Note: the PDK is modified. The flow below ran on IHP SG13G2 with a modified .lib file, in which the cells' delays, pin capacitances and power were randomly rescaled. The results are therefore not those of the original IHP SG13G2. The other PDK files (.lef, .gds, wire RC) are unchanged.

--- config.mk ---
export PLATFORM = ihp-sg13g2
export DESIGN_NAME = axi_reg_master
export DESIGN_NICKNAME = d
export VERILOG_FILES = /design/src/rtl/motor_axi_pkg.sv /design/src/rtl/axi_timeout_ctr.sv /design/src/rtl/axi_reg_master.sv
export SDC_FILE = /design/constraint.sdc
export NUM_CORES = 1
export LEC_CHECK = 0
export BUFFER_PORTS_ARGS = -buffer_cell sg13g2_buf_2
export CAP_MARGIN = 30
export CORE_MARGIN = 22
export CORE_UTILIZATION = 53
export DETAILED_ROUTE_END_ITERATION = 16
export GPL_TIMING_DRIVEN = 1
export HOLD_SLACK_MARGIN = 0.02
export LIB_FILES = /design/modified/sg13g2_stdcell_typ_1p20V_25C.lib
export PLACE_DENSITY = 0.87
export SYNTH_ARGS = -nofsm -noshare
export SYNTH_HDL_FRONTEND = slang
export SYNTH_HIERARCHICAL = 1
export SYNTH_SLANG_ARGS = --single-unit
--- constraint.sdc ---
create_clock -name clk -period 3 [get_ports clk]
set_input_delay 0.3 -clock clk [delete_from_list [all_inputs] [get_ports clk]]
set_output_delay 0.3 -clock clk [all_outputs]
set_load 0.02 [all_outputs]
--- src/rtl/motor_axi_pkg.sv ---
// Shared definitions for the motor controller's simplified AXI register port.
package motor_axi_pkg;

    // Register master sequencing states
    typedef enum logic [2:0] {
        ST_IDLE,
        ST_WR_REQ,
        ST_WR_RESP,
        ST_RD_REQ,
        ST_RD_RESP,
        ST_DONE
    } mst_state_t;

    // Register map of the motor controller slave
    localparam logic [1:0] ADDR_SPEED      = 2'd0;
    localparam logic [1:0] ADDR_PWM_PERIOD = 2'd1;
    localparam logic [1:0] ADDR_PWM_DUTY   = 2'd2;

    // Default number of wait cycles before a transaction is abandoned
    localparam int TIMEOUT_DEFAULT = 64;

endpackage

--- src/rtl/axi_timeout_ctr.sv ---
// Saturating wait-cycle counter; flags the cycle on which the wait budget runs out.
module axi_timeout_ctr
    import motor_axi_pkg::*;
#(
    parameter int TIMEOUT_CYCLES = TIMEOUT_DEFAULT
) (
    input  logic clk,
    input  logic rst,
    input  logic clear,
    input  logic enable,
    output logic expired
);

    localparam int CW = $clog2(TIMEOUT_CYCLES + 1);
    localparam logic [CW-1:0] LIMIT = CW'(TIMEOUT_CYCLES - 1);
    localparam logic [CW-1:0] SAT   = CW'(TIMEOUT_CYCLES);

    logic [CW-1:0] count;

    // Count enabled wait cycles, holding at the saturation value
    always_ff @(posedge clk or negedge rst) begin
        if (!rst) begin
            count <= '0;
        end else if (clear) begin
            count <= '0;
        end else if (enable && (count != SAT)) begin
            count <= count + 1'b1;
        end
    end

    // Expiry fires on the TIMEOUT_CYCLES-th enabled cycle so the FSM leaves on that edge
    assign expired = enable && (count >= LIMIT);

endmodule

--- src/rtl/axi_reg_master.sv ---
// Single-outstanding register initiator: command port in, AW/W/B-pulse or AR/R-pulse out.
module axi_reg_master
    import motor_axi_pkg::*;
#(
    parameter int DATA_WIDTH     = 32,
    parameter int ADDR_WIDTH     = 2,
    parameter int TIMEOUT_CYCLES = TIMEOUT_DEFAULT
) (
    input  logic                  clk,
    input  logic                  rst,
    input  logic                  cmd_valid,
    output logic                  cmd_ready,
    input  logic                  cmd_write,
    input  logic [ADDR_WIDTH-1:0] cmd_addr,
    input  logic [DATA_WIDTH-1:0] cmd_wdata,
    output logic                  rsp_valid,
    output logic [DATA_WIDTH-1:0] rsp_rdata,
    output logic                  rsp_err,
    output logic                  awvalid,
    input  logic                  awready,
    output logic [ADDR_WIDTH-1:0] awaddr,
    output logic [DATA_WIDTH-1:0] wdata,
    output logic                  wvalid,
    input  logic                  wready,
    input  logic                  wresp,
    output logic                  arvalid,
    input  logic                  arready,
    output logic [ADDR_WIDTH-1:0] araddr,
    input  logic [DATA_WIDTH-1:0] rData,
    input  logic                  rvalid
);

    mst_state_t            state_q, state_d;
    logic                  rdy_en_q;
    logic                  aw_done_q, w_done_q, err_q;
    logic [ADDR_WIDTH-1:0] addr_q;
    logic [DATA_WIDTH-1:0] wdata_q, rdata_q;
    logic                  accept, rd_capture, tmo_hit, aw_ok, w_ok;
    logic                  wait_st, expired;

    assign wait_st = (state_q == ST_WR_REQ) || (state_q == ST_WR_RESP) ||
                     (state_q == ST_RD_REQ) || (state_q == ST_RD_RESP);

    axi_timeout_ctr #(
        .TIMEOUT_CYCLES(TIMEOUT_CYCLES)
    ) u_tmo (
        .clk    (clk),
        .rst    (rst),
        .clear  (accept),
        .enable (wait_st),
        .expired(expired)
    );

    // State register; reset forces IDLE so every valid drops asynchronously
    always_ff @(posedge clk or negedge rst) begin
        if (!rst) begin
            state_q <= ST_IDLE;
        end else begin
            state_q <= state_d;
        end
    end

    // Next-state and output decode; a completing handshake wins over a coincident timeout
    always_comb begin
        state_d    = state_q;
        accept     = 1'b0;
        rd_capture = 1'b0;
        tmo_hit    = 1'b0;
        aw_ok      = aw_done_q || awready;
        w_ok       = w_done_q || wready;
        cmd_ready  = rdy_en_q && (state_q == ST_IDLE);
        awvalid    = (state_q == ST_WR_REQ) && !aw_done_q;
        wvalid     = (state_q == ST_WR_REQ) && !w_done_q;
        arvalid    = (state_q == ST_RD_REQ);
        rsp_valid  = (state_q == ST_DONE);
        rsp_err    = (state_q == ST_DONE) && err_q;
        case (state_q)
            ST_IDLE: begin
                if (cmd_valid && cmd_ready) begin
                    accept  = 1'b1;
                    state_d = cmd_write ? ST_WR_REQ : ST_RD_REQ;
                end
            end
            ST_WR_REQ: begin
                if (aw_ok && w_ok) begin
                    state_d = wresp ? ST_DONE : ST_WR_RESP;
                end else if (expired) begin
                    tmo_hit = 1'b1;
                    state_d = ST_DONE;
                end
            end
            ST_WR_RESP: begin
                if (wresp) begin
                    state_d = ST_DONE;
                end else if (expired) begin
                    tmo_hit = 1'b1;
                    state_d = ST_DONE;
                end
            end
            ST_RD_REQ: begin
                if (arready) begin
                    rd_capture = rvalid;
                    state_d    = rvalid ? ST_DONE : ST_RD_RESP;
                end else if (expired) begin
                    tmo_hit = 1'b1;
                    state_d = ST_DONE;
                end
            end
            ST_RD_RESP: begin
                if (rvalid) begin
                    rd_capture = 1'b1;
                    state_d    = ST_DONE;
                end else if (expired) begin
                    tmo_hit = 1'b1;
                    state_d = ST_DONE;
                end
            end
            ST_DONE: state_d = ST_IDLE;
            default: state_d = ST_IDLE;
        endcase
    end

    // Transaction context: latched command, per-channel handshake flags and response data
    always_ff @(posedge clk or negedge rst) begin
        if (!rst) begin
            rdy_en_q  <= 1'b0;
            aw_done_q <= 1'b0;
            w_done_q  <= 1'b0;
            err_q     <= 1'b0;
            addr_q    <= '0;
            wdata_q   <= '0;
            rdata_q   <= '0;
        end else begin
            rdy_en_q <= 1'b1;
            if (accept) begin
                addr_q    <= cmd_addr;
                wdata_q   <= cmd_wdata;
                aw_done_q <= 1'b0;
                w_done_q  <= 1'b0;
                err_q     <= 1'b0;
                rdata_q   <= '0;
            end
            if (state_q == ST_WR_REQ) begin
                if (awready) aw_done_q <= 1'b1;
                if (wready)  w_done_q  <= 1'b1;
            end
            if (rd_capture) rdata_q <= rData;
            if (tmo_hit) begin
                err_q   <= 1'b1;
                rdata_q <= '0;
            end
        end
    end

    assign awaddr    = addr_q;
    assign araddr    = addr_q;
    assign wdata     = wdata_q;
    assign rsp_rdata = rdata_q;

endmodule
--- ihp-sg13g2_excerpts/config.mk ---
# From ihp-sg13g2/config.mk (excerpt)
# The design's config.mk overrides what is set with ?=.
export DONT_USE_CELLS += \
sg13g2_lgcp_1 \
sg13g2_sighold \
sg13g2_slgcp_1 \
sg13g2_dfrbp_2
export IO_PLACER_V ?= Metal2
export IO_PLACER_H ?= Metal3
export CORE_MARGIN ?= 17.5
export PLACE_DENSITY ?= 0.65
export MIN_ROUTING_LAYER    ?= Metal2
export MAX_ROUTING_LAYER    ?= Metal5
--- ihp-sg13g2_excerpts/tech.lef ---
# From ihp-sg13g2/lef/sg13g2_tech.lef (excerpt)
LAYER Metal2
  TYPE ROUTING ;
  DIRECTION VERTICAL ;
  PITCH 0.48 ;
  WIDTH 0.20 ;
END Metal2
LAYER Metal3
  TYPE ROUTING ;
  DIRECTION HORIZONTAL ;
  PITCH 0.42 ;
  WIDTH 0.20 ;
END Metal3
LAYER Metal4
  TYPE ROUTING ;
  DIRECTION VERTICAL ;
  PITCH 0.48 ;
  WIDTH 0.20 ;
END Metal4
LAYER Metal5
  TYPE ROUTING ;
  DIRECTION HORIZONTAL ;
  PITCH 0.42 ;
  WIDTH 0.20 ;
END Metal5
# From ihp-sg13g2/lef/sg13g2_stdcell.lef (excerpt)
SITE CoreSite
  CLASS CORE ;
  SIZE 0.48 BY 3.78 ;
END CoreSite
--- ihp-sg13g2_excerpts/setRC.tcl ---
# From ihp-sg13g2/setRC.tcl (excerpt)
# kohm/um and pF/um, for estimates until the routed wires are extracted.
set_layer_rc -layer Metal2 -resistance 2.53519E-03 -capacitance 1.69121E-04
set_layer_rc -layer Metal3 -resistance 1.54329E-03 -capacitance 1.82832E-04
set_layer_rc -layer Metal4 -resistance 6.31424E-04 -capacitance 1.66454E-04
set_layer_rc -layer Metal5 -resistance 6.84051E-04 -capacitance 8.57431E-05
set_wire_rc -signal -resistance 2.07259E-03 -capacitance 1.73072E-04
set_wire_rc -clock -resistance 2.48603E-03 -capacitance 1.44812E-04
--- ihp-sg13g2_excerpts/modified/cells.lib ---
/* modified .lib: these are not the original PDK's values */
/* An excerpt, not the whole library; the values are the modified ones that the flow read. Cells:
   for some kinds of gate, the type with the most total area after synthesis of run 1. Some cells of
   the worst setup path after synthesis of run 1 are included. Delay tables are given for some arcs
   of that path, cut to the rows and columns near its slews and loads. Of an arc's conditions, only
   those that set its delay on the path are kept. The other tables are samples, cut to their first
   index points. Other cells, attributes and tables are omitted. */
/* /design/modified/sg13g2_stdcell_typ_1p20V_25C.lib (modified) */
library (sg13g2_stdcell_typ_1p20V_25C) {
  delay_model : table_lookup;
  capacitive_load_unit (1,pf);
  leakage_power_unit : "1pW";
  time_unit : "1ns";
  voltage_unit : "1V";
  nom_voltage : 1.2;
  power_lut_template (POWER_7x7ds1) {
    variable_1 : input_transition_time;
    variable_2 : total_output_net_capacitance;
  }
  lu_table_template (TIMING_DELAY_7x7ds1) {
    variable_1 : input_net_transition;
    variable_2 : total_output_net_capacitance;
  }
  power_lut_template (passive_POWER_7x1ds1) {
    variable_1 : input_transition_time;
  }
  cell (sg13g2_a21oi_1) {
    area : 9.072;
    cell_leakage_power : 61.8176;
    pin (Y) {
      direction : "output";
      function : "!((A1*A2)+B1)";
    }
    pin (A1) {
      direction : "input";
      capacitance : 0.00271253;
      rise_capacitance : 0.00268733;
      fall_capacitance : 0.00273773;
    }
    pin (A2) {
      direction : "input";
      capacitance : 0.00274454;
      rise_capacitance : 0.00278624;
      fall_capacitance : 0.00270284;
    }
    pin (B1) {
      direction : "input";
      capacitance : 0.00259046;
      rise_capacitance : 0.00265392;
      fall_capacitance : 0.00252701;
    }
  }
  cell (sg13g2_a22oi_1) {
    area : 10.8486;
    pin (Y) {
      direction : "output";
      function : "!((A1*A2)+(B1*B2))";
      timing () {
        related_pin : "B2";
        timing_sense : negative_unate;
        timing_type : combinational;
        when : "(A1 * !A2)";
        cell_rise (TIMING_DELAY_7x7ds1) {
          index_1 ("0.0186, 0.0966");
          index_2 ("0.001, 0.0234");
          values ( \
            "0.0332362, 0.123279", \
            "0.0521684, 0.147324" \
          );
        }
      }
    }
    pin (A1) {
      direction : "input";
      capacitance : 0.00279325;
      rise_capacitance : 0.00277251;
      fall_capacitance : 0.00281399;
    }
    pin (A2) {
      direction : "input";
      capacitance : 0.00278612;
      rise_capacitance : 0.00283235;
      fall_capacitance : 0.0027399;
    }
    pin (B1) {
      direction : "input";
      capacitance : 0.00273408;
      rise_capacitance : 0.00285754;
      fall_capacitance : 0.00261063;
    }
    pin (B2) {
      direction : "input";
      capacitance : 0.00271385;
      rise_capacitance : 0.00277091;
      fall_capacitance : 0.0026568;
    }
  }
  cell (sg13g2_and2_1) {
    area : 9.072;
    cell_leakage_power : 57.7962;
    pin (X) {
      direction : "output";
      function : "(A*B)";
      timing () {
        related_pin : "A";
        timing_sense : positive_unate;
        timing_type : combinational;
        cell_fall (TIMING_DELAY_7x7ds1) {
          index_1 ("0.0186, 0.0966");
          index_2 ("0.001, 0.0234, 0.039");
          values ( \
            "0.0372111, 0.0741167, 0.0971665", \
            "0.0593588, 0.0971843, 0.120327" \
          );
        }
      }
    }
    pin (A) {
      direction : "input";
      capacitance : 0.00188149;
      rise_capacitance : 0.00188283;
      fall_capacitance : 0.00188015;
    }
    pin (B) {
      direction : "input";
      capacitance : 0.00187673;
      rise_capacitance : 0.00191623;
      fall_capacitance : 0.00183723;
    }
  }
  cell (sg13g2_buf_8) {
    area : 23.5872;
    cell_leakage_power : 422.541;
    pin (X) {
      direction : "output";
      function : "A";
      timing () {
        related_pin : "A";
        timing_sense : positive_unate;
        timing_type : combinational;
        cell_fall (TIMING_DELAY_7x7ds1) {
          index_1 ("0.0186, 0.0966");
          index_2 ("0.001, 0.1872");
          values ( \
            "0.0687145, 0.140157", \
            "0.109216, 0.181977" \
          );
        }
      }
    }
    pin (A) {
      direction : "input";
      capacitance : 0.00822315;
      rise_capacitance : 0.0083605;
      fall_capacitance : 0.00808581;
    }
  }
  cell (sg13g2_dfrbpq_1) {
    area : 48.9888;
    cell_leakage_power : 367.572;
    pin (Q) {
      direction : "output";
      function : "IQ";
      timing () {
        related_pin : "CLK";
        timing_sense : non_unate;
        timing_type : rising_edge;
        cell_fall (TIMING_DELAY_7x7ds1) {
          index_1 ("0.0186, 0.0966");
          index_2 ("0.001, 0.0234");
          values ( \
            "0.161999, 0.219574", \
            "0.201489, 0.259196" \
          );
        }
      }
    }
    pin (CLK) {
      direction : "input";
      capacitance : 0.00229883;
      rise_capacitance : 0.00246456;
      fall_capacitance : 0.00210549;
      internal_power () {
        rise_power (passive_POWER_7x1ds1) {
          index_1 ("0.0186, 0.0966");
          values ( \
            "0.00961072, 0.00927463" \
          );
        }
      }
    }
    pin (D) {
      direction : "input";
      capacitance : 0.00117828;
      rise_capacitance : 0.00116991;
      fall_capacitance : 0.00118667;
    }
    pin (RESET_B) {
      direction : "input";
      capacitance : 0.00422193;
      rise_capacitance : 0.00423017;
      fall_capacitance : 0.00421506;
    }
    ff (IQ,IQN) {
      clear : "RESET_B'";
      clocked_on : "CLK";
      next_state : "D";
    }
  }
  cell (sg13g2_inv_1) {
    area : 5.4432;
    cell_leakage_power : 51.6626;
    pin (Y) {
      direction : "output";
      function : "!(A)";
      timing () {
        related_pin : "A";
        timing_sense : negative_unate;
        timing_type : combinational;
        cell_rise (TIMING_DELAY_7x7ds1) {
          index_1 ("0.0186, 0.0966");
          index_2 ("0.001, 0.0234, 0.039");
          values ( \
            "0.0195365, 0.0806521, 0.12173", \
            "0.0378417, 0.12101, 0.163725" \
          );
        }
      }
    }
    pin (A) {
      direction : "input";
      capacitance : 0.00286745;
      rise_capacitance : 0.0029192;
      fall_capacitance : 0.00281571;
    }
  }
  cell (sg13g2_mux2_1) {
    area : 18.144;
    cell_leakage_power : 113.316;
    pin (X) {
      direction : "output";
      function : "(!S*A0)+(S*A1)";
      timing () {
        related_pin : "A0";
        timing_sense : positive_unate;
        timing_type : combinational;
        cell_rise (TIMING_DELAY_7x7ds1) {
          index_1 ("0.0186, 0.0966");
          index_2 ("0.001, 0.0234, 0.039");
          values ( \
            "0.0878716, 0.166418, 0.21579", \
            "0.127371, 0.206288, 0.255768" \
          );
        }
      }
      internal_power () {
        related_pin : "S";
        rise_power (POWER_7x7ds1) {
          index_1 ("0.0186, 0.0966, 0.174");
          index_2 ("0.001, 0.0234");
          values ( \
            "0.00535529, 0.00557985", \
            "0.0053014, 0.00551457", \
            "0.005283, 0.00545439" \
          );
        }
      }
    }
    pin (A0) {
      direction : "input";
      capacitance : 0.00194638;
      rise_capacitance : 0.00197611;
      fall_capacitance : 0.00191666;
    }
    pin (A1) {
      direction : "input";
      capacitance : 0.00201923;
      rise_capacitance : 0.00204883;
      fall_capacitance : 0.00198962;
    }
    pin (S) {
      direction : "input";
      capacitance : 0.00353522;
      rise_capacitance : 0.00356761;
      fall_capacitance : 0.00350282;
    }
  }
  cell (sg13g2_nand2_1) {
    area : 7.2576;
    cell_leakage_power : 69.8712;
    pin (Y) {
      direction : "output";
      function : "!(A*B)";
    }
    pin (A) {
      direction : "input";
      capacitance : 0.00202015;
      rise_capacitance : 0.00204935;
      fall_capacitance : 0.00199095;
    }
    pin (B) {
      direction : "input";
      capacitance : 0.00208468;
      rise_capacitance : 0.00216722;
      fall_capacitance : 0.00200214;
    }
  }
  cell (sg13g2_nand4_1) {
    area : 10.8864;
    pin (Y) {
      direction : "output";
      function : "!(A*B*C*D)";
      timing () {
        related_pin : "C";
        timing_sense : negative_unate;
        timing_type : combinational;
        cell_fall (TIMING_DELAY_7x7ds1) {
          index_1 ("0.0186, 0.0966, 0.174");
          index_2 ("0.001, 0.0234, 0.039");
          values ( \
            "0.0966114, 0.313679, 0.463138", \
            "0.127905, 0.350264, 0.500232", \
            "0.149771, 0.382067, 0.532881" \
          );
        }
      }
    }
    pin (A) {
      direction : "input";
      capacitance : 0.00200972;
      rise_capacitance : 0.00203173;
      fall_capacitance : 0.00198771;
    }
    pin (B) {
      direction : "input";
      capacitance : 0.00210724;
      rise_capacitance : 0.00217489;
      fall_capacitance : 0.00203958;
    }
    pin (C) {
      direction : "input";
      capacitance : 0.00212035;
      rise_capacitance : 0.00219689;
      fall_capacitance : 0.0020438;
    }
    pin (D) {
      direction : "input";
      capacitance : 0.00209954;
      rise_capacitance : 0.00218489;
      fall_capacitance : 0.00201419;
    }
  }
  cell (sg13g2_nor2_1) {
    area : 7.2576;
    cell_leakage_power : 48.0956;
    pin (Y) {
      direction : "output";
      function : "!(A+B)";
      timing () {
        related_pin : "A";
        timing_sense : negative_unate;
        timing_type : combinational;
        cell_rise (TIMING_DELAY_7x7ds1) {
          index_1 ("0.0186, 0.0966");
          index_2 ("0.001, 0.0234");
          values ( \
            "0.0398505, 0.164271", \
            "0.0623301, 0.193838" \
          );
        }
      }
    }
    pin (A) {
      direction : "input";
      capacitance : 0.00218929;
      rise_capacitance : 0.00216877;
      fall_capacitance : 0.00220981;
    }
    pin (B) {
      direction : "input";
      capacitance : 0.00210172;
      rise_capacitance : 0.00215479;
      fall_capacitance : 0.00204864;
    }
  }
  cell (sg13g2_o21ai_1) {
    area : 9.072;
    cell_leakage_power : 58.2544;
    pin (Y) {
      direction : "output";
      function : "!((A1+A2)*B1)";
      timing () {
        related_pin : "A2";
        timing_sense : negative_unate;
        timing_type : combinational;
        cell_rise (TIMING_DELAY_7x7ds1) {
          index_1 ("0.0186, 0.0966");
          index_2 ("0.001, 0.0234");
          values ( \
            "0.0655019, 0.242328", \
            "0.0984451, 0.282231" \
          );
        }
      }
      internal_power () {
        related_pin : "B1";
        rise_power (POWER_7x7ds1) {
          index_1 ("0.0186, 0.0966, 0.174");
          index_2 ("0.001, 0.0234, 0.039");
          values ( \
            "0.0014327, 0.00186716, 0.00186071", \
            "0.00130295, 0.00166749, 0.00170045", \
            "0.00142839, 0.00154511, 0.00166046" \
          );
        }
      }
    }
    pin (A1) {
      direction : "input";
      capacitance : 0.00289953;
      rise_capacitance : 0.00297919;
      fall_capacitance : 0.00281987;
    }
    pin (A2) {
      direction : "input";
      capacitance : 0.00287292;
      rise_capacitance : 0.00303368;
      fall_capacitance : 0.00271215;
    }
    pin (B1) {
      direction : "input";
      capacitance : 0.00276028;
      rise_capacitance : 0.00283767;
      fall_capacitance : 0.00268289;
    }
  }
  cell (sg13g2_or3_1) {
    area : 12.7008;
    cell_leakage_power : 82.9076;
    pin (X) {
      direction : "output";
      function : "(A+B+C)";
      timing () {
        related_pin : "A";
        timing_sense : positive_unate;
        timing_type : combinational;
        cell_rise (TIMING_DELAY_7x7ds1) {
          index_1 ("0.0186, 0.0966");
          index_2 ("0.001, 0.0234, 0.039");
          values ( \
            "0.0671387, 0.137485, 0.182943", \
            "0.10966, 0.180416, 0.225833" \
          );
        }
      }
    }
    pin (A) {
      direction : "input";
      capacitance : 0.00272394;
      rise_capacitance : 0.00273505;
      fall_capacitance : 0.00271284;
    }
    pin (B) {
      direction : "input";
      capacitance : 0.00265401;
      rise_capacitance : 0.0026926;
      fall_capacitance : 0.00261542;
    }
    pin (C) {
      direction : "input";
      capacitance : 0.00252323;
      rise_capacitance : 0.00262436;
      fall_capacitance : 0.00242212;
    }
  }
  cell (sg13g2_tiehi) {
    area : 7.2576;
    cell_leakage_power : 24.3878;
    pin (L_HI) {
      direction : "output";
      function : "1";
    }
  }
  cell (sg13g2_xnor2_1) {
    area : 14.5152;
    cell_leakage_power : 132.442;
    pin (Y) {
      direction : "output";
      function : "!(A^B)";
      timing () {
        related_pin : "B";
        timing_sense : non_unate;
        timing_type : combinational;
        cell_fall (TIMING_DELAY_7x7ds1) {
          index_1 ("0.0186, 0.0966");
          index_2 ("0.001, 0.0234, 0.039");
          values ( \
            "0.0350442, 0.115119, 0.168906", \
            "0.0567257, 0.145796, 0.2003" \
          );
        }
      }
    }
    pin (A) {
      direction : "input";
      capacitance : 0.00477852;
      rise_capacitance : 0.00480673;
      fall_capacitance : 0.00475031;
    }
    pin (B) {
      direction : "input";
      capacitance : 0.00432506;
      rise_capacitance : 0.00434317;
      fall_capacitance : 0.00430696;
    }
  }
}
Results with the modified .lib:
# After elaboration in Yosys (flattened, before gate mapping)
# Index checks and enable logic that the tools add are counted.
# word_totals
output_inout_bits,74
input_bits,75
regBits,80
elab_cells,71
# classes
n_eq_ne,7
mux,34
n_lt_le_gt_ge,1
add_sub_neg,1
reduce_logical,19
# ops
cell,count
2-to-1 mux 32 bit,3
2-to-1 mux 3 bit,7
2-to-1 mux 1 bit,18
case mux 3 bit (5 select lines),1
2-to-1 mux 7 bit,2
logical AND 1 bit,8
"adder 7 x 1 -> 7 bit, second input constant",1
">= comparator 7 x 6 -> 1 bit, second input constant",1
"!= test 7 bit, second input constant",1
"equality test 3 x 2 -> 1 bit, second input constant",2
"equality test 3 bit, second input constant",2
logical OR 1 bit,5
case mux 1 bit (4 select lines),1
nonzero test 2 bit,2
"equality test 3 x 1 -> 1 bit, second input constant",1
zero test 3 bit,1
nonzero test 3 bit,1
zero test 1 bit,2
2-to-1 mux 2 bit,1
"!= test 2 x 1 -> 1 bit, second input constant",1
case mux 1 bit (2 select lines),1

# Longest topological paths before layout
# Gate-level depths: netlist of run 1.
# logic_depth
depth_word,9
mapped_depth,10
mapped_depth_nobuf,8

# By module
# The synthesis of run 1 kept the hierarchy.
# by_module_without_submodules
mod,seq_area_each_um2,area_per_inst_um2,cells_each,n_inst
axi_reg_master,3576.2,5615.4,276,1
axi_timeout_ctr,342.9,656.8,39,1

# Worst setup path before layout of run 1
# No wires, ideal clock.
# synth_timing
kind,flip-flop to flip-flop
start,reg state_q[0]
end,reg rdata_q[0] (netlist: rsp_rdata[0])
n_path_buf,2
path_slack_ns,1.848
path_stages_with_launch,11
t_arrival_ns,1.018
synth_period_minus_slack_ns,1.152
required_ns,2.866
setup_ns,0.134
cell_sequence,dfrbpq_1 nor2_1 xnor2_1 and2_1 inv_1 nor2_1 a22oi_1 nand4_1 buf_4 buf_8 o21ai_1
# synth_via
elab_chain_len,9
elab_cells_between_ends,23
classes_between,eq/ne: 4; mux: 11; reduce/logical: 8
# synth_lines
item,line,rtl
from (decl),axi_reg_master.sv:33,"mst_state_t state_q, state_d;"
from (signal assigned),axi_reg_master.sv:59,state_q <= state_d;
equality test 3 x 1 -> 1 bit or equality test 3 x 2 -> 1 bit (tied branches),axi_reg_master.sv:41,assign wait_st = (state_q == ST_WR_REQ) || (state_q == ST_WR_RESP) ||
logical OR 1 bit (2 in a row),axi_reg_master.sv:41,
logical OR 1 bit *,axi_reg_master.sv:42,(state_q == ST_RD_REQ) || (state_q == ST_RD_RESP);
named net wait_st,axi_reg_master.sv:39,"logic wait_st, expired;"
logical AND 1 bit *,axi_timeout_ctr.sv:32,assign expired = enable && (count >= LIMIT);
named net expired,axi_reg_master.sv:39,
2-to-1 mux 1 bit *,n/a,
"2-to-1 mux 1 bit, on equally long branches",n/a,
case mux 1 bit (4 select lines) *,axi_reg_master.sv:77,case (state_q)
nonzero test 3 bit (no source line) or 2-to-1 mux 32 bit (tied branches),n/a,
to (signal assigned),axi_reg_master.sv:147,if (rd_capture) rdata_q <= rData;
to (decl),axi_reg_master.sv:37,"logic [DATA_WIDTH-1:0] wdata_q, rdata_q;"
# Mark *: on every way through the listed nets, which the timed path passes. The rest lies on a longest branch.
# A chain may end at the register's enable or synchronous reset.

# Worst setup path in the final report of run 1
# layout_timing
start,reg state_q[0]
end,reg rdata_q[16] (netlist: rsp_rdata[16])
# Same word-level chain as after synthesis.

# The excerpt's cells in the synthesized netlist of run 1
# synth_cell_usage
cell,count,area_um2
dfrbpq_1,80,3919.1
mux2_1,35,635.0
o21ai_1,40,362.9
nand2_1,38,275.8
inv_1,43,234.1
buf_8,4,94.3
nor2_1,10,72.6
a21oi_1,7,63.5
a22oi_1,5,54.2
and2_1,5,45.4
or3_1,3,38.1
xnor2_1,2,29.0
nand4_1,2,21.8
tiehi,1,7.3
types not in the excerpt (14),40,419.1
total,315,6272.2

# Slew, load and delay along the worst setup path after synthesis of run 1
# No wires, ideal clock.
# synth_path_start
kind,flip-flop to flip-flop
launch_clock_arrival_ns,0.0000
# synth_arcs
cell,pins,edge_in_out,input_slew_ns,load_pF,cell_delay_ns,t_out_ns
dfrbpq_1,CLK -> Q,rise -> fall,0.0000,0.0199,0.2011,0.2011
nor2_1,A -> Y,fall -> rise,0.0721,0.0084,0.0981,0.2992
xnor2_1,B -> Y,rise -> fall,0.0903,0.0111,0.0946,0.3938
and2_1,A -> X,fall -> fall,0.0708,0.0148,0.0752,0.4691
inv_1,A -> Y,fall -> rise,0.0369,0.0077,0.0437,0.5128
nor2_1,B -> Y,rise -> fall,0.0404,0.0027,0.0306,0.5434
a22oi_1,B2 -> Y,fall -> rise,0.0194,0.0044,0.0470,0.5904
nand4_1,C -> Y,rise -> fall,0.0518,0.0034,0.1335,0.7239
buf_4,A -> X,fall -> fall,0.0979,0.0297,0.1313,0.8552
buf_8,A -> X,fall -> fall,0.0430,0.0271,0.0915,0.9466
o21ai_1,A2 -> Y,fall -> rise,0.0289,0.0012,0.0712,1.0178
# synth_capture
t_arrival_ns,1.0178
required_ns,2.8660
path_slack_ns,1.8482

Results with the modified .lib:
==> results.py, run 1 <==
metrics = {
    "run_status": {
        "status": "finished with violations",
        "failed_checks": "fanout limit",
    },
    "logic_synthesis": {
        "synth.yosys.warnings": 4,
        "synth.top_cell.area_share_pct": 62.5,
        "syn_area_um2": 6270,
        "syn-num-nets": 390,
        "post_synth.cell_area_avg_um2": 19.9,
        "synth.distinct_cells": 28,
        "synth_most_common_cell": "dfrbpq_1",
        "synth_seq_cells": 80,
        "synth_top_area_cell": "dfrbpq_1",
        "ys_top_cells_by_area": "dfrbpq_1 62%, mux2_1 10%, o21ai_1 5.8%",
        "synth_commonest_cells": "80 x dfrbpq_1, 43 x inv_1, 40 x o21ai_1, 38 x nand2_1, 35 x mux2_1",
        "postSynthCellCount": 315,
        "ys.flop_type": "dfrbpq_1",
        "ys_seq_area_share_pct": 62.5,
    },
    "final_layout": {
        "layout.nets": 568,
        "antennaDiodeCount": 0,
        "drive_gt1_share_pct": 34.0,
        "post-route-util_pct": 69.6,
        "seq_area_um2": 3920,
        "fillers": 530,
        "syn2layout_area_growth_pct": 27.3,
        "multi_input_area_um2": 1900,
    },
    "clock_tree": {
        "clk_pin_slew_ns": 0.04,
        "cts_resized": 0,
        "htreeDepth": 4,
        "ctsHoldBuffers": 0,
        "clock_latency_ns": 0.35,
        "cts-root-buf": "buf_4",
        "cts_setup_buffers": 0,
        "cts_tree": "built",
        "numCtsBuffers": 17,
        "clock_path_buffers": 2,
        "cts_sinks": 80,
    },
    "routing": {
        "metal3WireLength_um": 6360,
        "first_pass_iters": 4,
        "wirelength_metal2_um": 7410,
        "drc": 0,
        "dr_total_vias": 2705,
        "initialDrtViolationCount": 149,
        "routed_wl_um": 13900,
        "drtAntennaViolNets": 0,
        "viasPerCell": 5.51,
        "wl_per_cell_um": 28.4,
        "wl_metal4_um": 181,
    },
    "timing": {
        "finalSetupViolCount": 0,
        "hold_violations": 0,
        "grt_setup_unrepaired": "no",
        "fin_crit_sh_pct": 64.9,
        "drv_slew": 0,
        "finalSetupTns_ns": 0,
        "period_minus_slack_ns": 1.95,
        "drv_fanout": 1,
        "tightestPinTransition_ns": 0.380,
        "slew_headroom_pct": 84.8,
        "finalClockSkew_ns": 0.00499,
        "fmax_ghz": 0.514,
    },
    "floorplan": {
        "core-area_um2": 11500,
        "io_pins": 149,
        "die_w_um": 153,
        "num_rows": 28,
        "die-area_um2": 23300,
        "start_util_pct": 54.6,
        "taps": 0,
        "die_h_um": 153,
    },
    "global_routing": {
        "track_usage_pct": 7.97,
        "antenna_found_initial": 0,
        "grt_pass1_vias": 2842,
        "grt_pass1_wl_um": 20400,
        "grt_remaining_overflow": 0,
        "grt_max_degree": 17,
    },
    "worst_setup_path": {
        "worstPathArrival_ns": 2.16,
        "reg2reg_from": "state_q[0]$_DFFE_PN0P_",
        "start_kind": "flip-flop",
        "max_stage_delay_ns": 0.36,
        "endpoint": "rsp_rdata[16]$_DFFE_PN0P_",
        "r2r_end": "rsp_rdata[16]$_DFFE_PN0P_",
        "slowest_stage": "nand4_1",
        "ff2ff_path_depth": 11,
        "cp_common_cell": "buf_1",
        "path_class": "reg2reg",
        "crit_start": "state_q[0]$_DFFE_PN0P_",
        "worst-r2r-setup-slack_ns": 1.05,
        "crit_path_end_kind": "flip-flop",
        "critical_path_required_ns": 3.21,
        "worstPathMaxFanout": 8,
        "cp_cell_sequence": "nor2_1 -> xnor2_1 -> and2_1 -> inv_1 -> nor2_1 -> a22oi_1 -> nand4_1 -> buf_1 -> buf_1 -> buf_1 -> o21ai_1",
    },
    "power": {
        "peakVddDrop_mv": 7.32,
        "p_per_area_nw_per_um2": 413,
        "p_leak_nw": 140,
    },
    "run": {
        "maxCapViolCount": 0,
    },
    "place": {
        "port_buffers": 148,
        "hpwl_um": 11600,
        "gp_congestion": 0.603,
    },
    "hold_path": {
        "hp-class": "in2reg",
    },
}
worst max-delay path: cells and delay by family, from the launching register on:
family                    cells  cell delay (ns)
buffers and inverters         4             0.62
and+or+nand+nor               4             0.63
AOI/OAI and AO/OA             2             0.19
xor gates and xnor gates      1             0.14
DFF                           1             0.24
routing by layer:
| layer | track usage, % | vias to the layer above | share of wire, % |
|---|---|---|---|
| Metal3 | 13.0 | 43 | 46 |
| Metal1 | - | 1451 | - |
| Metal5 | 0 | - | 0 |
| Metal4 | 0.196 | 0 | 1.3 |
| Metal2 | 19.5 | 1211 | 53 |
flip-flops by register name, summed over array words and instances (netlist names):
register	count
araddr	2
aw_done_q	1
err_q	1
rdy_en_q	1
rsp_rdata	32
state_q	3
u_tmo/count	7
w_done_q	1
wdata	32
how the worst min path moves through the flow:
stage,startpoint,slack (ns),depth (start not counted),to
floorplan,w_done_q$_DFF_PN0_,0.28,2,w_done_q$_DFF_PN0_
global placement,rsp_rdata[0]$_DFFE_PN0P_,0.30,2,rsp_rdata[0]$_DFFE_PN0P_
detailed placement,aw_done_q$_DFF_PN0_,0.30,2,aw_done_q$_DFF_PN0_
CTS,awready,0.10,3,aw_done_q$_DFF_PN0_
global route,awready,0.1,3,aw_done_q$_DFF_PN0_
finish,wready,0.12,3,w_done_q$_DFF_PN0_
logic make-up (layout without fill, tap and decap cells):
logic type	Yosys count	after routing	share of synthesized area, %
flip-flops	80	80	62.5
AND/OR/NAND/NOR	80	80	10.6
buffers and inverters	59	235	7.17
AO/OA/AOI/OAI	56	56	8.53
multiplexers	35	35	10.1
XOR/XNOR	4	4	0.926
other	1	1	0.116
through the flow:
step,worst slack [ns],hold WS (ns),cells,power (mW),area (µm²)
5_1_grt,0.835,0.0954,491,3.47,7990
4_1_cts,1.06,0.103,491,3.33,7990
6_report,1.05,0.115,491,3.30,7990
3_5_place_dp,1.06,0.297,474,2.88,7600
3_3_place_gp,1.21,0.298,474,2.82,7600
2_1_floorplan,1.85,0.279,315,2.50,6270
final cells by class:
class                      instances  share of cell area, %
inverter                          43                   2.93
tie                                1                 0.0909
multi-input combinational        175                   23.7
clock buffer                      17                   4.91
timing repair buffer             175                   19.3
sequential                        80                   49.1
cell usage in the layout (no fill, tap or decap):
master / n
a21o_1: 2
a21oi_1: 7
a221oi_1: 2
a22oi_1: 5
and2_1: 5
buf_1: 27
buf_2: 148
buf_4: 1
buf_8: 16
dfrbpq_1: 80
inv_1: 43
mux2_1: 35
nand2_1: 38
nand2b_1: 4
nand3_1: 7
nand4_1: 2
nor2_1: 10
nor2_2: 1
nor2b_1: 3
nor3_1: 3
nor3_2: 1
o21ai_1: 40
or2_1: 2
or3_1: 3
or4_1: 1
tiehi: 1
xnor2_1: 2
xor2_1: 2
where the power goes:
| part | switching [mW] | internal, mW | total (mW) |
|---|---|---|---|
| Clock | 0.239 | 0.205 | 0.444 |
| Sequential | 0.148 | 1.78 | 1.93 |
| Combinational | 0.619 | 0.310 | 0.929 |
Power figures use the tool's default switching activity.
==> run 2: changes to the inputs <==
CORE_UTILIZATION = 45   (was 53)
PLACE_DENSITY = 0.78   (was 0.87)
clock period = 1.6 ns   (was 3 ns; I/O delays follow)
Results with the modified .lib:
==> run 2 against run 1 <==
Effect of this change:
- the run still ends with fanout limit unresolved
- maximum frequency up 33%
- die area up 13%
- sequential share of layout area down 6.6 points
- final area up 16%
- combinational power up 98%
- flip-flop and latch count unchanged
- worst setup slack worse by 0.92 ns
- global-route usage up 0.27 points
- register-to-register slack worse by 0.92 ns
- clock power up 86%
- wire length up 14%
==> results.py, run 2 (same netlist as run 1, synthesis figures left out) <==
metrics = {
    "run_status": {
        "status": "finished with violations",
        "failed_checks": "fanout limit",
    },
    "routing": {
        "dr_total_vias": 3114,
        "initialDrtViolationCount": 113,
        "wl_per_cell_um": 27.9,
        "routed_wl_um": 15900,
        "first_pass_iters": 4,
        "drtAntennaViolNets": 0,
        "drc": 0,
        "viasPerCell": 5.45,
    },
    "global_routing": {
        "track_usage_pct": 8.24,
        "busiest_layer": "Metal2",
        "antenna_found_initial": 0,
        "use_metal2_pct": 21.3,
        "grt_remaining_overflow": 0,
        "grt_pass1_vias": 3282,
        "grt_max_degree": 17,
        "grt_pass1_wl_um": 23700,
        "grt_use_metal3_pct": 12.6,
        "gr-usage-metal4_pct": 0.105,
    },
    "place": {
        "dp_cells": 479,
        "port_buffers": 148,
        "gp_congestion": 0.588,
        "hpwl_um": 11200,
    },
    "floorplan": {
        "num_rows": 31,
        "core-area_um2": 13800,
        "io_pins": 149,
        "die_h_um": 162,
        "die_w_um": 162,
        "taps": 0,
        "start_util_pct": 45.5,
        "die-area_um2": 26300,
    },
    "timing": {
        "hold_violations": 0,
        "finalSetupTns_ns": 0,
        "fmax_ghz": 0.683,
        "period_minus_slack_ns": 1.46,
        "finalSetupViolCount": 0,
        "finalClockSkew_ns": 0.00544,
        "drv_fanout": 1,
        "tightestPinTransition_ns": 0.445,
        "drv_slew": 0,
        "fin_crit_sh_pct": 91.5,
        "slew_headroom_pct": 82.2,
        "grt_setup_unrepaired": "no",
    },
    "power": {
        "combPwrFrac_pct": 29.2,
        "p_leak_nw": 186,
        "switching_share_pct": 30.6,
        "p_clk_share_pct": 13.1,
        "peakVddDrop_mv": 12.0,
        "p_per_area_nw_per_um2": 683,
        "power_switching_mw": 1.93,
        "p_int_mw": 4.38,
        "power_frac_seq_pct": 57.7,
    },
    "hold_path": {
        "hp-class": "in2reg",
        "hold_depth": 4,
        "hold_start": "arready",
        "whs_endpoint": "state_q[0]$_DFFE_PN0P_",
    },
    "final_layout": {
        "drive_gt1_share_pct": 30.5,
        "final_common_cell": "buf_2",
        "layout.nets": 648,
        "syn2layout_area_growth_pct": 47.2,
        "final_cell_mix": "154 x buf_2, 80 x dfrbpq_1, 71 x dlygate4sd3_1, 43 x inv_1, 40 x o21ai_1",
        "fin_cells": 571,
        "antennaDiodeCount": 0,
    },
    "clock_tree": {
        "clk_pin_slew_ns": 0.04,
        "htreeDepth": 4,
        "cts-root-buf": "buf_4",
        "numCtsBuffers": 17,
        "clock_latency_ns": 0.36,
        "clock_path_buffers": 2,
        "cts_tree": "built",
        "cts_sinks": 80,
    },
    "worst_setup_path": {
        "critical_path_required_ns": 1.80,
        "worstPathArrival_ns": 1.67,
        "crit_path_end_kind": "flip-flop",
        "ff2ff_path_depth": 10,
        "path_class": "reg2reg",
        "worstPathMaxFanout": 8,
        "start_kind": "flip-flop",
        "worst-r2r-setup-slack_ns": 0.14,
        "r2r_end": "rsp_rdata[9]$_DFFE_PN0P_",
        "reg2reg_from": "state_q[0]$_DFFE_PN0P_",
    },
    "run": {
        "maxCapViolCount": 0,
    },
}
## run 2: routing by layer
metal	routed length [µm]	vias to the layer above
Metal1	-	1607
Metal2	8800	1420
Metal3	6640	85
Metal4	459	2
Metal5	11	-
## run 2: critical path, stage by stage, from the launching register on
cell	delay [ns]
dfrbpq_1	0.24
nor2_1	0.12
xnor2_1	0.11
and2_1	0.09
inv_1	0.07
nor2_1	0.04
a22oi_1	0.05
nand4_1	0.15
buf_2	0.16
buf_2	0.14
o21ai_1	0.14
## run 2: what timing repair did
item                                    CTS  global route
hold buffers                             69             2
setup buffers                             0             4
endpoints found under the hold margin    68             3
endpoints found under the setup margin    0            28
gates resized for setup                   0             4
## run 2: cell type report
type                            instances  area, µm²
Clock buffer                           17        392
Fill cell                             603       4550
Inverter                               43        234
Multi-Input combinational cell        175       1900
Sequential cell                        80       3920
Tie cell                                1       7.26
Timing Repair Buffer                  255       2780
## run 2: power groups by stage
stage | combinational [mW] | clock (mW) | sequential (mW)
after floorplan | 0.727 | 0 | 3.97
after global placement | 1.68 | 0 | 3.63
after detailed placement | 1.72 | 0 | 3.65
after CTS | 1.80 | 0.852 | 3.63
after global routing | 2.02 | 0.927 | 3.71
final | 1.84 | 0.827 | 3.64
## run 2: how the worst max path moves through the flow
stage / from / endpoint / cells past startpoint
after floorplan: state_q[0]$_DFFE_PN0P_ / rsp_rdata[0]$_DFFE_PN0P_ / 10
after global placement: state_q[0]$_DFFE_PN0P_ / rsp_rdata[5]$_DFFE_PN0P_ / 10
after detailed placement: u_tmo/count[4]$_DFFE_PN0P_ / rsp_rdata[14]$_DFFE_PN0P_ / 10
after CTS: state_q[0]$_DFFE_PN0P_ / rsp_rdata[26]$_DFFE_PN0P_ / 10
after global routing: state_q[0]$_DFFE_PN0P_ / rsp_rdata[12]$_DFFE_PN0P_ / 10
final: state_q[0]$_DFFE_PN0P_ / rsp_rdata[9]$_DFFE_PN0P_ / 10
## run 2: metrics by stage
| step | cell area, µm² | total power, mW | hold WS (ns) | setup slack, ns | utilization (%) |
|---|---|---|---|---|---|
| 6_report | 9230 | 6.31 | 0.0627 | 0.136 | 67.0 |
| 5_1_grt | 9230 | 6.66 | 0.0387 | 0.0125 | 67.0 |
| 4_1_cts | 9160 | 6.28 | 0.0227 | 0.0553 | 66.5 |
| 3_5_place_dp | 7640 | 5.37 | 0.298 | 0.0723 | 55.5 |
| 3_3_place_gp | 7640 | 5.30 | 0.294 | 0.203 | 55.5 |
| 2_1_floorplan | 6270 | 4.70 | 0.251 | 0.448 | - |
==> run 3: changes to the inputs <==
PLACE_DENSITY = 0.86   (was 0.78)
Results with the modified .lib:
==> run 3 against run 2 <==
Effect of this change:
- the flow still finishes with violations (fanout limit)
- clock power shrank 2%
- first-iteration DRC count up 6.2%
- combinational power barely moved
- non-clock buffer count shrank 8
- critical path depth is the same
- die area unchanged
- worst setup slack worse by 0.0024 ns
- flip-flop and latch count is the same
- worst hold slack gained 0.0013 ns
- wire length shrank 0.46%
- highest routed layer unchanged
==> results.py, run 3 (same netlist as run 1, synthesis figures left out) <==
metrics = {
    "timing": {
        "hold_violations": 0,
        "fin_crit_sh_pct": 91.7,
        "finalSetupTns_ns": 0,
        "grt_setup_unrepaired": "no",
        "finalSetupViolCount": 0,
        "fmax_ghz": 0.682,
        "finalClockSkew_ns": 0.00761,
        "tightestPinTransition_ns": 0.391,
        "whs_ns": 0.0640,
        "finalWorstSetupSlack_ns": 0.133,
        "drv_slew": 0,
        "drv_fanout": 1,
        "period_minus_slack_ns": 1.47,
        "slew_headroom_pct": 84.4,
    },
    "worst_setup_path": {
        "worstPathMaxFanout": 8,
        "cp_cell_sequence": "nor2_1 -> xnor2_1 -> and2_1 -> inv_1 -> nor2_1 -> a22oi_1 -> nand4_1 -> buf_4 -> buf_2 -> o21ai_1",
        "worstPathArrival_ns": 1.68,
        "max_stage_delay_ns": 0.24,
        "path_class": "reg2reg",
        "critical_path_required_ns": 1.81,
        "critPathTopFamily": "simple AND/OR/NAND/NOR gates",
        "crit_path_end_kind": "flip-flop",
        "slowest_stage": "dfrbpq_1",
        "worst-path-buf-inv": 3,
        "cp_common_cell": "nor2_1",
        "start_kind": "flip-flop",
    },
    "clock_tree": {
        "cts-root-buf": "buf_4",
        "clk_pin_slew_ns": 0.04,
        "cts_sinks": 80,
        "numCtsBuffers": 17,
        "clock_path_buffers": 2,
        "cts_setup_buffers": 0,
        "clock_latency_ns": 0.36,
        "cts_tree": "built",
        "htreeDepth": 4,
    },
    "routing": {
        "viasPerCell": 5.50,
        "drtAntennaViolNets": 0,
        "wl_per_cell_um": 28.1,
        "initialDrtViolationCount": 120,
        "first_pass_iters": 6,
        "routed_wl_um": 15800,
        "dr_total_vias": 3098,
        "drc": 0,
    },
    "floorplan": {
        "die_w_um": 162,
        "die-area_um2": 26300,
        "core-area_um2": 13800,
        "die_h_um": 162,
        "io_pins": 149,
        "num_rows": 31,
        "start_util_pct": 45.5,
        "taps": 0,
    },
    "run_status": {
        "status": "finished with violations",
        "failed_checks": "fanout limit",
    },
    "place": {
        "hpwl_um": 11100,
        "placed_cell_area_um2": 7630,
        "dp_slack_ns": 0.115,
        "dp_cells": 476,
        "gp_congestion": 0.574,
        "port_buffers": 148,
    },
    "hold_path": {
        "hp-class": "in2async",
    },
    "global_routing": {
        "busiest_layer": "Metal2",
        "gr-usage-metal4_pct": 0.0698,
        "use_metal2_pct": 21.4,
        "grt_use_metal3_pct": 12.4,
        "antenna_found_initial": 0,
        "grt_pass1_vias": 3189,
        "grt_pass1_wl_um": 23300,
        "track_usage_pct": 8.18,
        "grt_max_degree": 17,
        "grt_remaining_overflow": 0,
    },
    "final_layout": {
        "fillers": 596,
        "fin_area_um2": 9180,
        "antennaDiodeCount": 0,
        "post-route-util_pct": 66.6,
        "multi_input_area_um2": 1900,
        "layout.nets": 640,
        "seq_area_um2": 3920,
        "final_cell_mix": "152 x buf_2, 80 x dfrbpq_1, 70 x dlygate4sd3_1, 43 x inv_1, 40 x o21ai_1",
        "drive_gt1_share_pct": 30.7,
        "fin_cells": 563,
        "syn2layout_area_growth_pct": 46.3,
        "final_common_cell": "buf_2",
    },
    "power": {
        "p_leak_nw": 189,
        "peakVddDrop_mv": 7.90,
        "power_mw": 6.26,
        "p_per_area_nw_per_um2": 682,
    },
    "run": {
        "maxCapViolCount": 0,
    },
}
run 3: changes by cell type in the layout (fill, tap and decap cells not counted):
cell,previous run,this run
dlygate4sd3_1,71,70
buf_2,154,152
buf_1,29,23
buf_8,16,17
run 3: worst register-to-register path, delay by kind of cell (launching register included):
family / cells / stage delay [ns]
simple gates: 4 / 0.42
buf+inv: 3 / 0.34
flops: 1 / 0.24
compound gates: 2 / 0.18
xor+xnor: 1 / 0.14
run 3: power by group:
group	internal (mW)	total, mW	switching (mW)
Sequential	3.34	3.64	0.297
Combinational	0.646	1.81	1.17
Clock	0.384	0.810	0.426
run 3: worst paths after layout:
path                                         from                         to  slack (ns)  cells past startpoint
max                        state_q[0]$_DFFE_PN0P_  rsp_rdata[19]$_DFFE_PN0P_        0.13                     10
min                                           rst      wdata[21]$_DFFE_PN0P_        0.06                      1
max reg2reg                state_q[0]$_DFFE_PN0P_  rsp_rdata[19]$_DFFE_PN0P_        0.13                     10
min reg2reg                    w_done_q$_DFF_PN0_         w_done_q$_DFF_PN0_        0.31                      2
max in group asynchronous                     rst  rsp_rdata[31]$_DFFE_PN0P_        1.06                      3
min in group clk                          arready     state_q[0]$_DFFE_PN0P_        0.07                      4
run 3: cell type report:
| cell class | instances | area share [%] |
|---|---|---|
| flip-flops and latches | 80 | 42.7 |
| tie cells | 1 | 0.0791 |
| clock buffers | 17 | 4.27 |
| repair buffers | 247 | 29.7 |
| inverters | 43 | 2.55 |
| multi-input cells | 175 | 20.7 |
run 3: layer usage:
metal / vias to the layer above / wire [µm]
Metal1: 1590 / -
Metal2: 1418 / 8590
Metal3: 88 / 6790
Metal4: 2 / 464
Metal5: - / 5
run 3: repair_timing:
| item | in CTS | in global routing |
|---|---|---|
| resized for setup | 0 | 4 |
| hold buffers | 69 | 1 |
| setup endpoints to repair | 0 | 28 |
| hold endpoints to repair | 68 | 1 |
